[src/rtl/cordic_phase_chip_slicer.sv]
`default_nettype none
// ============================================================================
// Module   : cordic_phase_chip_slicer
// Purpose  : Differentiates consecutive CORDIC phase angles with +/-180 degree
//            wrap handling. Each phase step is sliced on its sign into a chip
//            bit, and the chips are packed MSB-first into CHIPS_PER_WORD-chip
//            words for the despreader/correlator.
// Ports    : clock, reset           rising-edge clock, async active-high reset
//            i_angle_valid/i_angle  phase sample in integer degrees (signed)
//            i_sync                 realign pulse; restarts reference and packing
//            o_diff                 wrapped phase step of the last chip
//            o_chip/o_chip_valid    sliced chip bit and its one-cycle strobe
//            o_word/o_word_valid    completed chip word and its one-cycle strobe
//            o_chip_cnt             chips held in the current partial word
// Revision : 1.0  initial release
// ============================================================================
module cordic_phase_chip_slicer #(
  parameter int CHIPS_PER_WORD = 32,
  parameter int ANGLE_W        = 16
) (
  input  logic                             clock,
  input  logic                             reset,
  input  logic                             i_angle_valid,
  input  logic signed [ANGLE_W-1:0]        i_angle,
  input  logic                             i_sync,
  output logic signed [ANGLE_W-1:0]        o_diff,
  output logic                             o_chip,
  output logic                             o_chip_valid,
  output logic        [CHIPS_PER_WORD-1:0] o_word,
  output logic                             o_word_valid,
  output logic        [4:0]                o_chip_cnt
);

  // The difference is one bit wider than the angle so a - prev cannot overflow.
  localparam int DW = ANGLE_W + 1;

  localparam logic signed [ANGLE_W-1:0] ANG_MAX  = ANGLE_W'(180);
  localparam logic signed [ANGLE_W-1:0] ANG_MIN  = ANGLE_W'(-180);
  localparam logic signed [DW-1:0]      D_P180   = DW'(180);
  localparam logic signed [DW-1:0]      D_M180   = DW'(-180);
  localparam logic signed [DW-1:0]      D_360    = DW'(360);
  localparam logic        [4:0]         LAST_CNT = 5'(CHIPS_PER_WORD - 1);

  typedef enum logic [0:0] {
    EMPTY = 1'b0,  // no reference angle held
    RUN   = 1'b1   // reference angle held in prev
  } state_t;

  state_t state;
  state_t state_next;
  logic   produce;

  logic signed [ANGLE_W-1:0]        prev;
  logic                             last_chip;
  logic        [CHIPS_PER_WORD-2:0] word_sr;
  logic        [4:0]                cnt;

  logic signed [ANGLE_W-1:0]        angle_clamped;
  logic signed [DW-1:0]             diff_raw;
  logic signed [DW-1:0]             diff_wrap;
  logic                             chip_bit;
  logic        [CHIPS_PER_WORD-1:0] word_shift;

  // --------------------------------------------------------------------------
  // State machine
  // --------------------------------------------------------------------------
  always_ff @(posedge clock or posedge reset) begin
    if (reset) begin
      state <= EMPTY;
    end else begin
      state <= state_next;
    end
  end

  // A sync sample with valid becomes the new reference, so it lands in RUN
  // without producing a chip.
  always_comb begin
    state_next = state;
    produce    = 1'b0;
    if (i_sync) begin
      state_next = i_angle_valid ? RUN : EMPTY;
    end else if (i_angle_valid) begin
      state_next = RUN;
      produce    = (state == RUN);
    end
  end

  // --------------------------------------------------------------------------
  // Clamp, differentiate, wrap, slice
  // --------------------------------------------------------------------------
  always_comb begin
    angle_clamped = i_angle;
    if (i_angle > ANG_MAX) begin
      angle_clamped = ANG_MAX;
    end else if (i_angle < ANG_MIN) begin
      angle_clamped = ANG_MIN;
    end
  end

  assign diff_raw = {angle_clamped[ANGLE_W-1], angle_clamped} - {prev[ANGLE_W-1], prev};

  // Both operands lie in [-180,180], so one correction folds the step into
  // [-179,180].
  always_comb begin
    diff_wrap = diff_raw;
    if (diff_raw > D_P180) begin
      diff_wrap = diff_raw - D_360;
    end else if (diff_raw <= D_M180) begin
      diff_wrap = diff_raw + D_360;
    end
  end

  // A zero step carries no phase information, so the previous chip repeats.
  assign chip_bit   = (diff_wrap == '0) ? last_chip : ~diff_wrap[DW-1];
  assign word_shift = {word_sr, chip_bit};

  // --------------------------------------------------------------------------
  // Datapath registers and outputs
  // --------------------------------------------------------------------------
  always_ff @(posedge clock or posedge reset) begin
    if (reset) begin
      prev         <= '0;
      last_chip    <= 1'b0;
      word_sr      <= '0;
      cnt          <= '0;
      o_diff       <= '0;
      o_chip       <= 1'b0;
      o_chip_valid <= 1'b0;
      o_word       <= '0;
      o_word_valid <= 1'b0;
    end else begin
      o_chip_valid <= produce;
      o_word_valid <= 1'b0;
      if (i_sync) begin
        // Partial word is discarded; o_word keeps the last completed word.
        last_chip <= 1'b0;
        word_sr   <= '0;
        cnt       <= '0;
        if (i_angle_valid) begin
          prev <= angle_clamped;
        end
      end else if (i_angle_valid) begin
        prev <= angle_clamped;
        if (produce) begin
          o_diff    <= diff_wrap[ANGLE_W-1:0];
          o_chip    <= chip_bit;
          last_chip <= chip_bit;
          if (cnt == LAST_CNT) begin
            o_word       <= word_shift;
            o_word_valid <= 1'b1;
            word_sr      <= '0;
            cnt          <= '0;
          end else begin
            word_sr <= word_shift[CHIPS_PER_WORD-2:0];
            cnt     <= cnt + 5'd1;
          end
        end
      end
    end
  end

  assign o_chip_cnt = cnt;

endmodule
`default_nettype wire

[config.mk]
export PLATFORM = ihp-sg13g2
export DESIGN_NAME = cordic_phase_chip_slicer
export DESIGN_NICKNAME = d
export VERILOG_FILES = /design/src/rtl/cordic_phase_chip_slicer.sv
export SDC_FILE = /design/constraint.sdc
export NUM_CORES = 1
export LEC_CHECK = 0
export BUFFER_PORTS_ARGS = -buffer_cell sg13g2_buf_2
export CAP_MARGIN = 25
export CORE_UTILIZATION = 46
export DETAILED_ROUTE_END_ITERATION = 10
export GPL_ROUTABILITY_DRIVEN = 0
export PLACE_DENSITY_LB_ADDON = 0.3
export SYNTH_ARGS = -nofsm -noshare
export SYNTH_HDL_FRONTEND = slang
export SYNTH_SLANG_ARGS = --single-unit
export TNS_END_PERCENT = 30
[constraint.sdc]
create_clock -name clock -period 3.45 [get_ports clock]
set_clock_uncertainty 0.15 [all_clocks]
set_input_delay 0.69 -clock clock [delete_from_list [all_inputs] [get_ports clock]]
set_output_delay 0.69 -clock clock [all_outputs]
set_load 0.005 [all_outputs]
==> summary.md, run 1 <==
| Metric | Value |
|---|---|
| Layout Cell Area excl Fill | `11900 µm²` |
| Pins over their fanout limit | `1` |
| All-Layer GR Usage | `8.23%` |
| Hold Slack | `135 ps` |
| Metal2 Wirelength | `11000 µm` |
| Timing startpoint of the critical path | `i_angle[11]` |
| Count of cell types in the netlist | `40` |
| Number of top-level pins | `76` |
| Number of buffers created by CTS | `17` |
| Std-Cell Rows | `39` |
| Clock latency on the worst-skew pair | `300 ps` |
| Clock transition time at the flip-flop clock pins of the worst setup and hold paths | `30 ps` |
| Maximum capacitance violations | `0` |
| Yosys Warn Count | `1` |
| GRT Residual Overflow | `0` |
| CP arrival | `3280 ps` |
| Max clock buf depth | `2` |
| Slowest cell on the critical path | `sg13g2_or4_1` |
| Leading cell types in the layout, fill and taps excluded | `sg13g2_dfrbpq_1, sg13g2_buf_1, sg13g2_buf_2, sg13g2_inv_1, sg13g2_o21ai_1` |
| Setup repair after global routing missed its margin | `false` |
| Number of instances in the synthesized netlist | `619` |
| DPL Wire Length | `16300 µm` |
| Xor-xnor portion of the synthesized cell area | `2.55%` |
| Reg-to-Reg End | `o_word[0]$_DFFE_PP0P_` |
| Slew @ Worst Pin | `375 ps` |
| Final #Nets | `774` |
| Total length of routed Metal4 wires | `753 µm` |
| Detailed-route vias per instance | `6.46` |
| Design Power | `3190 µW` |
| Worst hold-check path type | `reg2reg` |
| Largest net degree at the start of global routing | `17` |
| Worst slew margin | `85.1%` |
| Pre-CTS setup slack | `-78.3 ps` |
| Worst-case vdd ir drop | `0.00351 V` |
| Number of cells on the worst reg-to-reg path | `16` |
| DRC errors left | `0` |
| Sequential fraction of the synthesis area | `46.9%` |
| Pwr per Cell Area | `268 nW/µm²` |
| TritonCTS clock tree | `built` |
| Die H | `184 µm` |
| Fraction of layout cells with a size suffix above 1 | `15.7%` |
| DRC marker count from the first detailed-route iteration | `334` |
| Peak clock frequency supported by timing | `306 MHz` |
| Most used flip-flop cell after synthesis | `sg13g2_dfrbpq_1` |
| Mux contribution to synthesized area | `7.48%` |
| Area share of and/or/nand/nor cells after synthesis | `19.5%` |
| Post-Synthesis Net Count | `639` |
| Routed WL per cell | `26.8 µm` |
| Crit path required time | `3470 ps` |
| Startpoint types | `input pin` |
| Minimum setup slack among reg-to-reg paths | `740 ps` |
| Number of register bits inferred by synthesis | `98` |
| CTS H-Tree Depth | `4` |
| Number of buffer cells added on primary ports | `75` |
| Synth Cell Area | `10200 µm²` |
| First-pass GRT wire length | `32700 µm` |
| Most common cell after layout, fill and taps aside | `sg13g2_dfrbpq_1` |
| Antenna viol nets, final | `0` |
| Endpoint class of the critical path | `register` |
| Buffer type at the clock tree root | `sg13g2_buf_8` |
| Number of failing hold endpoints at the final stage | `0` |
| Register area | `4800 µm²` |
| Total core area | `21900 µm²` |
| Number of global-route vias before repair | `4974` |
| Total number of vias | `4948` |
| Final worst path period share | `94.6%` |
| Main combinational cell family by area after synthesis | `simple AND/OR/NAND/NOR gates` |
| Failing checks | `fanout limit` |
| Area of the die | `33900 µm²` |
| Fraction of the mapped netlist area in compound gates | `15.6%` |
| Filler cell count in the final layout | `1211` |
| Width of the die | `184 µm` |
| Effective utilization at floorplan | `46.7%` |
| First-pass iteration count of the detailed router | `4` |
| Number of hold buffers added after cts | `0` |
| Max-slew violations | `0` |
| Critical path endpoint | `o_diff[4]$_DFFE_PP0P_` |
| Cell area after placement | `11000 µm²` |
| Worst-path fanout max | `6` |
| Crit Path Class | `in2reg` |
| Combined area of the multi-input logic cells | `4630 µm²` |
| Status | `finished, violations left` |
| Placed insts | `734` |
| Max incr delay on CP | `310 ps` |
| Area growth from synthesis to layout | `16.0%` |
| Sum of Metal3 wire segment lengths after detailed routing | `8820 µm` |
| Total setup violations reported at the end of the flow | `0` |
| Post-route worst setup slack | `186 ps` |
| Post-layout min period | `3260 ps` |
| Overall routed net length | `20500 µm` |
| Tap Cells | `0` |
| Mean area per synthesized cell | `16.5 µm²` |
| Final instance count without filler cells | `766` |
| Number of sinks handled by clock tree synthesis | `98` |
| Launch point of the worst reg-to-reg path | `prev[1]$_DFFE_PP0P_` |
| LEAKAGE | `0.698 µW` |
| Antenna violations before repair | `0` |
| Cell-by-cell listing of the critical path | `buf_2, nor4_2, nand2_2, or4_1, nand2_2, nor4_2, buf_2, nor3_1, mux2_2, a21oi_1, o21ai_1, a21oi_1, mux2_2, nor4_1, xor2_1, o21ai_1` |
| Ant. Diodes | `0` |
[logic make-up after synthesis]
group / after synthesis
DFF: 98
muxes: 42
and+or+nand+nor: 210
xor gates and xnor gates: 18
buffers and inverters: 102
AOI/OAI and AO/OA: 149
[layer usage]
| layer | vias to the layer above | share of wire (%) | global-route usage (%) |
|---|---|---|---|
| Metal5 | - | 0.0049 | 0 |
| Metal4 | 2 | 3.7 | 0.185 |
| Metal3 | 139 | 43 | 12.5 |
| Metal2 | 2261 | 53 | 21.2 |
| Metal1 | 2546 | - | - |
[report_power, final]
group          switching, µW  internal (µW)
Clock                    350            706
Sequential              34.4           1640
Combinational            264            191
[state kept, by name (all words and copies together), names as in the netlist]
name,count
o_word,32
o_chip_valid,1
state,1
prev,9
word_sr,31
last_chip,1
o_diff,16
o_word_valid,1
o_chip_cnt,5
o_chip,1
[per-stage QoR]
stage,setup TNS [ps],util (%)
finish,0,54.2
detailed placement,-251,50.3
global route,0,54.2
floorplan,0,-
global placement,0,50.3
CTS,0,54.1
[cell usage after synthesis, types with 6 or more instances]
master           count  share of area (%)
sg13g2_nor3_2        6               0.96
sg13g2_buf_4        11                1.6
sg13g2_nand3_1      20                1.8
sg13g2_nand4_1       9               0.96
sg13g2_nor3_1       17                1.5
sg13g2_a221oi_1     18                2.6
sg13g2_mux2_1       40                7.1
sg13g2_xnor2_1      14                2.0
sg13g2_a22oi_1      41                4.3
sg13g2_nor4_1        8               0.85
sg13g2_buf_1        24                1.7
sg13g2_nor2b_1       7               0.62
sg13g2_nand2_1      38                2.7
sg13g2_a21oi_1      26                2.3
sg13g2_a21o_1       17                2.1
sg13g2_o21ai_1      44                3.9
sg13g2_and2_1       15                1.3
sg13g2_or3_1         8               0.99
sg13g2_nor2_1       43                3.0
sg13g2_nand2b_1      9               0.80
sg13g2_dfrbpq_1     98                 47
sg13g2_inv_1        57                3.0
[how the worst min path moves through the flow]
stage	slack (ps)	start	cells after the start	end
floorplan	120	last_chip$_DFFE_PP0P_	2	last_chip$_DFFE_PP0P_
global placement	130	o_diff[12]$_DFFE_PP0P_	2	o_diff[12]$_DFFE_PP0P_
detailed placement	130	o_diff[5]$_DFFE_PP0P_	2	o_diff[5]$_DFFE_PP0P_
CTS	140	o_diff[5]$_DFFE_PP0P_	2	o_diff[5]$_DFFE_PP0P_
global route	150	o_diff[12]$_DFFE_PP0P_	2	o_diff[12]$_DFFE_PP0P_
finish	140	o_diff[5]$_DFFE_PP0P_	2	o_diff[5]$_DFFE_PP0P_
[worst max-delay path, delay by kind of cell]
kind	cells	cell delay, ps
compound gates	4	470
xor+xnor	1	160
buf+inv	2	180
simple gates	7	1340
mux	2	450
[final cells by class]
type / count / area share [%]
clock inverter: 14 / 0.642
multi-input combinational: 419 / 39.0
inverter: 57 / 2.61
sequential: 98 / 40.4
clock buffer: 17 / 6.31
timing repair buffer: 161 / 11.0
[repair_timing]
item / CTS / global route
gates resized for setup: 0 / 1
endpoints found under the setup margin: 0 / 5
setup buffers: 0 / 1
Note: power is estimated with default switching activity, not from simulation.
==> inputs of run 2 (changes only) <==
- HOLD_SLACK_MARGIN: not set -> 0.08
- SETUP_SLACK_MARGIN: not set -> 0.3
==> summary.md, run 2 (synthesized netlist as in run 1, its figures left out) <==
| Metric | Value |
|---|---|
| Status | `finished, violations left` |
| Failing checks | `fanout limit` |
| Max-slew violations | `0` |
| CP top delay family | `simple AND/OR/NAND/NOR gates` |
| Worst hold path cell count | `2` |
| Post-layout min period | `3120 ps` |
| Area growth from synthesis to layout | `21.7%` |
| Width of the die | `184 µm` |
| CP arrival | `3140 ps` |
| First-pass iteration count of the detailed router | `5` |
| Crit Path Class | `in2reg` |
| Cell-by-cell listing of the critical path | `buf_2, nor4_2, nand2_2, nor3_1, a221oi_1, nor4_2, buf_2, nor3_2, nor3_2, xor2_1, and4_1, buf_1, nor4_2, a221oi_1, nand3b_1, o21ai_1, buf_2, o21ai_1` |
| Placed insts | `726` |
| Overall routed net length | `20700 µm` |
| Total setup violations reported at the end of the flow | `0` |
| Worst-case vdd ir drop | `0.00317 V` |
| Leading cell types in the layout, fill and taps excluded | `sg13g2_buf_1, sg13g2_dfrbpq_1, sg13g2_buf_2, sg13g2_inv_1, sg13g2_o21ai_1` |
| Clock latency on the worst-skew pair | `300 ps` |
| Filler cell count in the final layout | `1180` |
| Number of buffers created by CTS | `17` |
| DRC errors left | `0` |
| Number of sinks handled by clock tree synthesis | `98` |
| Regs by FF count | `o_word (32), word_sr (31), o_diff (16)` |
| Final #Nets | `824` |
| Pwr per Cell Area | `258 nW/µm²` |
| Most common cell after layout, fill and taps aside | `sg13g2_buf_1` |
| Final instance count without filler cells | `816` |
| Total number of vias | `5209` |
| GRT Residual Overflow | `0` |
| Std-Cell Rows | `39` |
| Die H | `184 µm` |
| Worst slew margin | `85.0%` |
| Number of cells on the worst reg-to-reg path | `17` |
| Final worst path period share | `90.4%` |
| Slowest cell on the critical path | `sg13g2_nor4_2` |
| Number of hold buffers added after cts | `0` |
| Critical Path Stages | `18` |
| Design Power | `3220 µW` |
| Maximum capacitance violations | `0` |
| LEAKAGE | `0.673 µW` |
| Slew @ Worst Pin | `377 ps` |
| Routed WL per cell | `25.4 µm` |
| Detailed-route vias per instance | `6.38` |
| Fraction of layout cells with a size suffix above 1 | `18.5%` |
| Worst-path fanout max | `5` |
| Number of top-level pins | `76` |
| Number of global-route vias before repair | `4873` |
| Total core area | `21900 µm²` |
| First-pass GRT wire length | `31600 µm` |
| Pins over their fanout limit | `1` |
| Buffer type at the clock tree root | `sg13g2_buf_8` |
| DRC marker count from the first detailed-route iteration | `451` |
| All-Layer GR Usage | `7.84%` |
| Buffers and inverters on the worst path | `4` |
| Number of failing hold endpoints at the final stage | `0` |
| Max clock buf depth | `2` |
| Number of flip-flops under the largest register name | `32` |
| Peak clock frequency supported by timing | `320 MHz` |
| Area of the die | `33900 µm²` |
| Startpoint types | `input pin` |
| Register with the most flip-flops | `o_word` |
| Effective utilization at floorplan | `46.7%` |
| Worst hold-check path type | `reg2reg` |
| Crit path required time | `3470 ps` |
| Clock transition time at the flip-flop clock pins of the worst setup and hold paths | `30 ps` |
| Number of buffer cells added on primary ports | `75` |
| Tap Cells | `0` |
| Antenna viol nets, final | `0` |
| Setup repair after global routing missed its margin | `true` |
| CTS H-Tree Depth | `4` |
| Ant. Diodes | `0` |
| Largest net degree at the start of global routing | `17` |
| DPL Wire Length | `15500 µm` |
| Max incr delay on CP | `220 ps` |
| Endpoint class of the critical path | `register` |
| TritonCTS clock tree | `built` |
| Antenna violations before repair | `0` |
[run 2: worst register-to-register path: cells and delay by family (launching register included)]
kind	cells	stage delay [ps]
AO/OA/AOI/OAI	4	530
AND/OR/NAND/NOR	9	1060
XOR/XNOR	1	220
flip-flops	1	200
buffers and inverters	3	370
[run 2: through the flow]
step / util, % / area [µm²] / setup TNS (ps) / setup WS [ps] / hold WS [ps]
after floorplan: - / 10200 / 0 / 299 / 117
after global placement: 50.1 / 11000 / 0 / 33.9 / 126
after detailed placement: 50.1 / 11000 / -61.1 / -14.6 / 131
after CTS: 53.9 / 11800 / 0 / 295 / 144
after global routing: 56.8 / 12500 / 0 / 127 / 160
final: 56.8 / 12500 / 0 / 330 / 142
[run 2: where the power goes]
| group | switching, µW | total, µW | internal, µW |
|---|---|---|---|
| Sequential | 35.0 | 1680 | 1640 |
| Clock | 346 | 1050 | 706 |
| Combinational | 278 | 494 | 216 |
| Total | 658 | 3220 | 2560 |
[run 2: what timing repair did]
item | in CTS | in global routing
gates resized for setup | 1 | 35
setup buffers | 2 | 57
endpoints found under the setup margin | 5 | 14
gates cloned | 0 | 0
pin swaps | 2 | 48
[run 2: path summary, 6_finish.rpt]
check | start | endpoint | slack, ps
worst max-delay path | i_angle[10] | o_word[0]$_DFFE_PP0P_ | 330
worst min-delay path | o_diff[11]$_DFFE_PP0P_ | o_diff[11]$_DFFE_PP0P_ | 140
worst max register to register | prev[1]$_DFFE_PP0P_ | o_word[0]$_DFFE_PP0P_ | 810
worst min register to register | o_diff[11]$_DFFE_PP0P_ | o_diff[11]$_DFFE_PP0P_ | 140
max in group asynchronous | reset | o_diff[2]$_DFFE_PP0P_ | 1880
min in group asynchronous | reset | word_sr[11]$_DFFE_PP0P_ | 530
[run 2: metal layers]
| metal | GRT usage, % | wire length, µm | vias up |
|---|---|---|---|
| Metal5 | 0 | 15 | - |
| Metal4 | 0.185 | 1200 | 6 |
| Metal3 | 12.0 | 8660 | 188 |
| Metal2 | 20.1 | 10900 | 2375 |
| Metal1 | - | - | 2640 |
[run 2: cell type report]
cell class / instances / area (µm²) / area share, %
Clock buffer: 17 / 749 / 6.01
Sequential cell: 98 / 4800 / 38.5
Timing Repair Buffer: 211 / 1790 / 14.4
Multi-Input combinational cell: 419 / 4740 / 38.0
Inverter: 57 / 314 / 2.52
Clock inverter: 14 / 76.2 / 0.611
==> inputs of run 3 (changes only) <==
- ABC_AREA: not set -> 1
- clock period: 3.45 -> 3.65 ns (I/O delays scaled with it)
==> summary.md, run 3 <==
| Metric | Value |
|---|---|
| Status | `finished, violations left` |
| Failing checks | `fanout limit` |
| Peak clock frequency supported by timing | `349 MHz` |
| Fraction of the mapped netlist area in compound gates | `11.7%` |
| All-Layer GR Usage | `7.02%` |
| Pwr per Cell Area | `260 nW/µm²` |
| Effective utilization at floorplan | `47.5%` |
| Mean area per synthesized cell | `15.6 µm²` |
| Post-CTS setup buffers | `0` |
| Total number of vias | `3765` |
| Number of top-level pins | `76` |
| Total core area | `18000 µm²` |
| CTS H-Tree Depth | `4` |
| Area share of and/or/nand/nor cells after synthesis | `23.1%` |
| Layout Cell Area excl Fill | `9840 µm²` |
| Clock transition time at the flip-flop clock pins of the worst setup and hold paths | `40 ps` |
| Ant. Diodes | `0` |
| Largest net degree at the start of global routing | `17` |
| Worst slew margin | `86.9%` |
| Antenna violations before repair | `0` |
| Number of buffer cells added on primary ports | `75` |
| Post-layout min period | `2860 ps` |
| Number of register bits inferred by synthesis | `98` |
| Sequential fraction of the synthesis area | `56.2%` |
| Std-Cell Rows | `35` |
| Endpoint class of the critical path | `register` |
| Total length of routed Metal4 wires | `172 µm` |
| Final core utilization | `54.8%` |
| Number of instances in the synthesized netlist | `549` |
| Top-area cell type share of the netlist area | `56.2%` |
| Maximum capacitance violations | `0` |
| Pins over their fanout limit | `1` |
| TritonCTS clock tree | `built` |
| Cell repeated most along the worst path | `sg13g2_nand2_2` |
| Clock latency on the worst-skew pair | `340 ps` |
| Number of failing hold endpoints at the final stage | `0` |
| Worst-case vdd ir drop | `0.00169 V` |
| DRC errors left | `0` |
| Post-synth top cells | `sg13g2_dfrbpq_1, sg13g2_nand2_1, sg13g2_inv_1, sg13g2_nor2_1, sg13g2_a21oi_1` |
| Width of the die | `171 µm` |
| Max incr delay on CP | `170 ps` |
| Number of flip-flops under the largest register name | `32` |
| Overall routed net length | `14500 µm` |
| CP arrival | `2930 ps` |
| Worst hold-check path type | `reg2reg` |
| LEAKAGE | `0.555 µW` |
| Number of hold buffers added after cts | `0` |
| Slew @ Worst Pin | `329 ps` |
| Design Power | `2560 µW` |
| Worst-path fanout max | `8` |
| Number of buffers created by CTS | `17` |
| Tap Cells | `0` |
| Main combinational cell family by area after synthesis | `simple AND/OR/NAND/NOR gates` |
| Die H | `171 µm` |
| Antenna viol nets, final | `0` |
| Xor-xnor portion of the synthesized cell area | `1.36%` |
| Most used flip-flop cell after synthesis | `sg13g2_dfrbpq_1` |
| Max clock buf depth | `2` |
| Count of cell types in the netlist | `28` |
| DPL Wire Length | `11300 µm` |
| First-pass iteration count of the detailed router | `4` |
| Max-slew violations | `0` |
| DRC marker count from the first detailed-route iteration | `131` |
| Setup TNS after final layout | `0 ps` |
| Mux contribution to synthesized area | `0.637%` |
| Top post-synthesis cells by area | `sg13g2_dfrbpq_1, sg13g2_nand2_1, sg13g2_a21oi_1` |
| Metal2 Wirelength | `7900 µm` |
| Slowest cell on the critical path | `sg13g2_nand3_1` |
| Number of sinks handled by clock tree synthesis | `98` |
| Synth Cell Area | `8540 µm²` |
| Buffer type at the clock tree root | `sg13g2_buf_4` |
| Sum of Metal3 wire segment lengths after detailed routing | `6440 µm` |
| Yosys Warn Count | `1` |
| First-pass GRT wire length | `24000 µm` |
| Cell area after placement | `9380 µm²` |
| Regs by FF count | `o_word (32), word_sr (31), o_diff (16)` |
| Setup repair after global routing missed its margin | `false` |
| Startpoint types | `input pin` |
| Post-Synthesis Net Count | `569` |
| Final #Nets | `684` |
| Detailed-route vias per instance | `5.57` |
| Total setup violations reported at the end of the flow | `0` |
| Dominant cell by count in the synthesized netlist | `sg13g2_dfrbpq_1` |
| Count of cells resized by post-cts repair | `0` |
| Number of global-route vias before repair | `4098` |
| Area growth from synthesis to layout | `15.2%` |
| Register with the most flip-flops | `o_word` |
| Most common cell after layout, fill and taps aside | `sg13g2_dfrbpq_1` |
| Final worst path period share | `78.5%` |
| Area of the die | `29300 µm²` |
| Cell type with the largest total area after synthesis | `sg13g2_dfrbpq_1` |
| Routed WL per cell | `21.5 µm` |
| Crit Path Class | `in2reg` |
| Crit path required time | `3720 ps` |
| Fraction of layout cells with a size suffix above 1 | `22.5%` |
| Leading cell types in the layout, fill and taps excluded | `sg13g2_dfrbpq_1, sg13g2_inv_1, sg13g2_nand2_1, sg13g2_buf_2, sg13g2_nor2_1` |
| GRT Residual Overflow | `0` |
[run 3: changes by cell type after synthesis, sizes merged, moves of 17 or more]
cell / before / now
nor3: 23 / 2
a221oi: 18 / 1
a22oi: 41 / 0
inv: 57 / 82
a21oi: 29 / 55
nand2: 41 / 117
nor2: 45 / 69
mux2: 42 / 3
buf: 44 / 18
[run 3: final timing paths]
path / start / endpoint / slack (ps) / depth (start not counted)
worst min register to register: word_sr[19]$_DFFE_PP0P_ / word_sr[20]$_DFFE_PP0P_ / 140 / 2
worst max-delay path: i_angle[14] / last_chip$_DFFE_PP0P_ / 790 / 28
min in group asynchronous: reset / word_sr[8]$_DFFE_PP0P_ / 540 / 2
worst min-delay path: word_sr[19]$_DFFE_PP0P_ / word_sr[20]$_DFFE_PP0P_ / 140 / 2
worst max register to register: prev[2]$_DFFE_PP0P_ / last_chip$_DFFE_PP0P_ / 1530 / 21
max in group asynchronous: reset / prev[5]$_DFFE_PP0P_ / 2080 / 5
[run 3: cell type report]
cell class	count	area [µm²]
repair buffers	114	963
multi-input cells	351	3140
clock inverters	14	76.2
clock buffers	17	392
flip-flops and latches	98	4800
fillers	1025	8130
inverters	82	470
[run 3: routing by layer]
metal   share of wire, %  track usage [%]  up-vias
Metal4               1.2                0        0
Metal2                54             17.7     1687
Metal5                 0                0        -
Metal1                 -                -     2054
Metal3                44             11.1       24
[run 3: report_power, final]
group | internal [µW] | total, µW | switching [µW]
combinational | 141 | 349 | 208
clock | 342 | 617 | 274
sequential | 1560 | 1600 | 32.0
[run 3: kinds of logic (layout without fill, tap and decap cells)]
family | Yosys count | after routing
flip-flops | 98 | 98
AND/OR/NAND/NOR | 232 | 232
XOR/XNOR | 8 | 8
AO/OA/AOI/OAI | 108 | 108
multiplexers | 3 | 3
buffers and inverters | 100 | 227
[run 3: worst max-delay path: cells and delay by family]
family / cells / cell delay, ps
AO/OA/AOI/OAI: 2 / 100
buffers and inverters: 1 / 70
AND/OR/NAND/NOR: 25 / 2030
[run 3: through the flow]
stage                     hold slack (ps)  worst slack [ps]  cells
final                                 137               786    676
after global routing                  135               578    676
after CTS                             128               792    676
after detailed placement              128               435    645
after global placement                124               552    645
after floorplan                       118               823    549
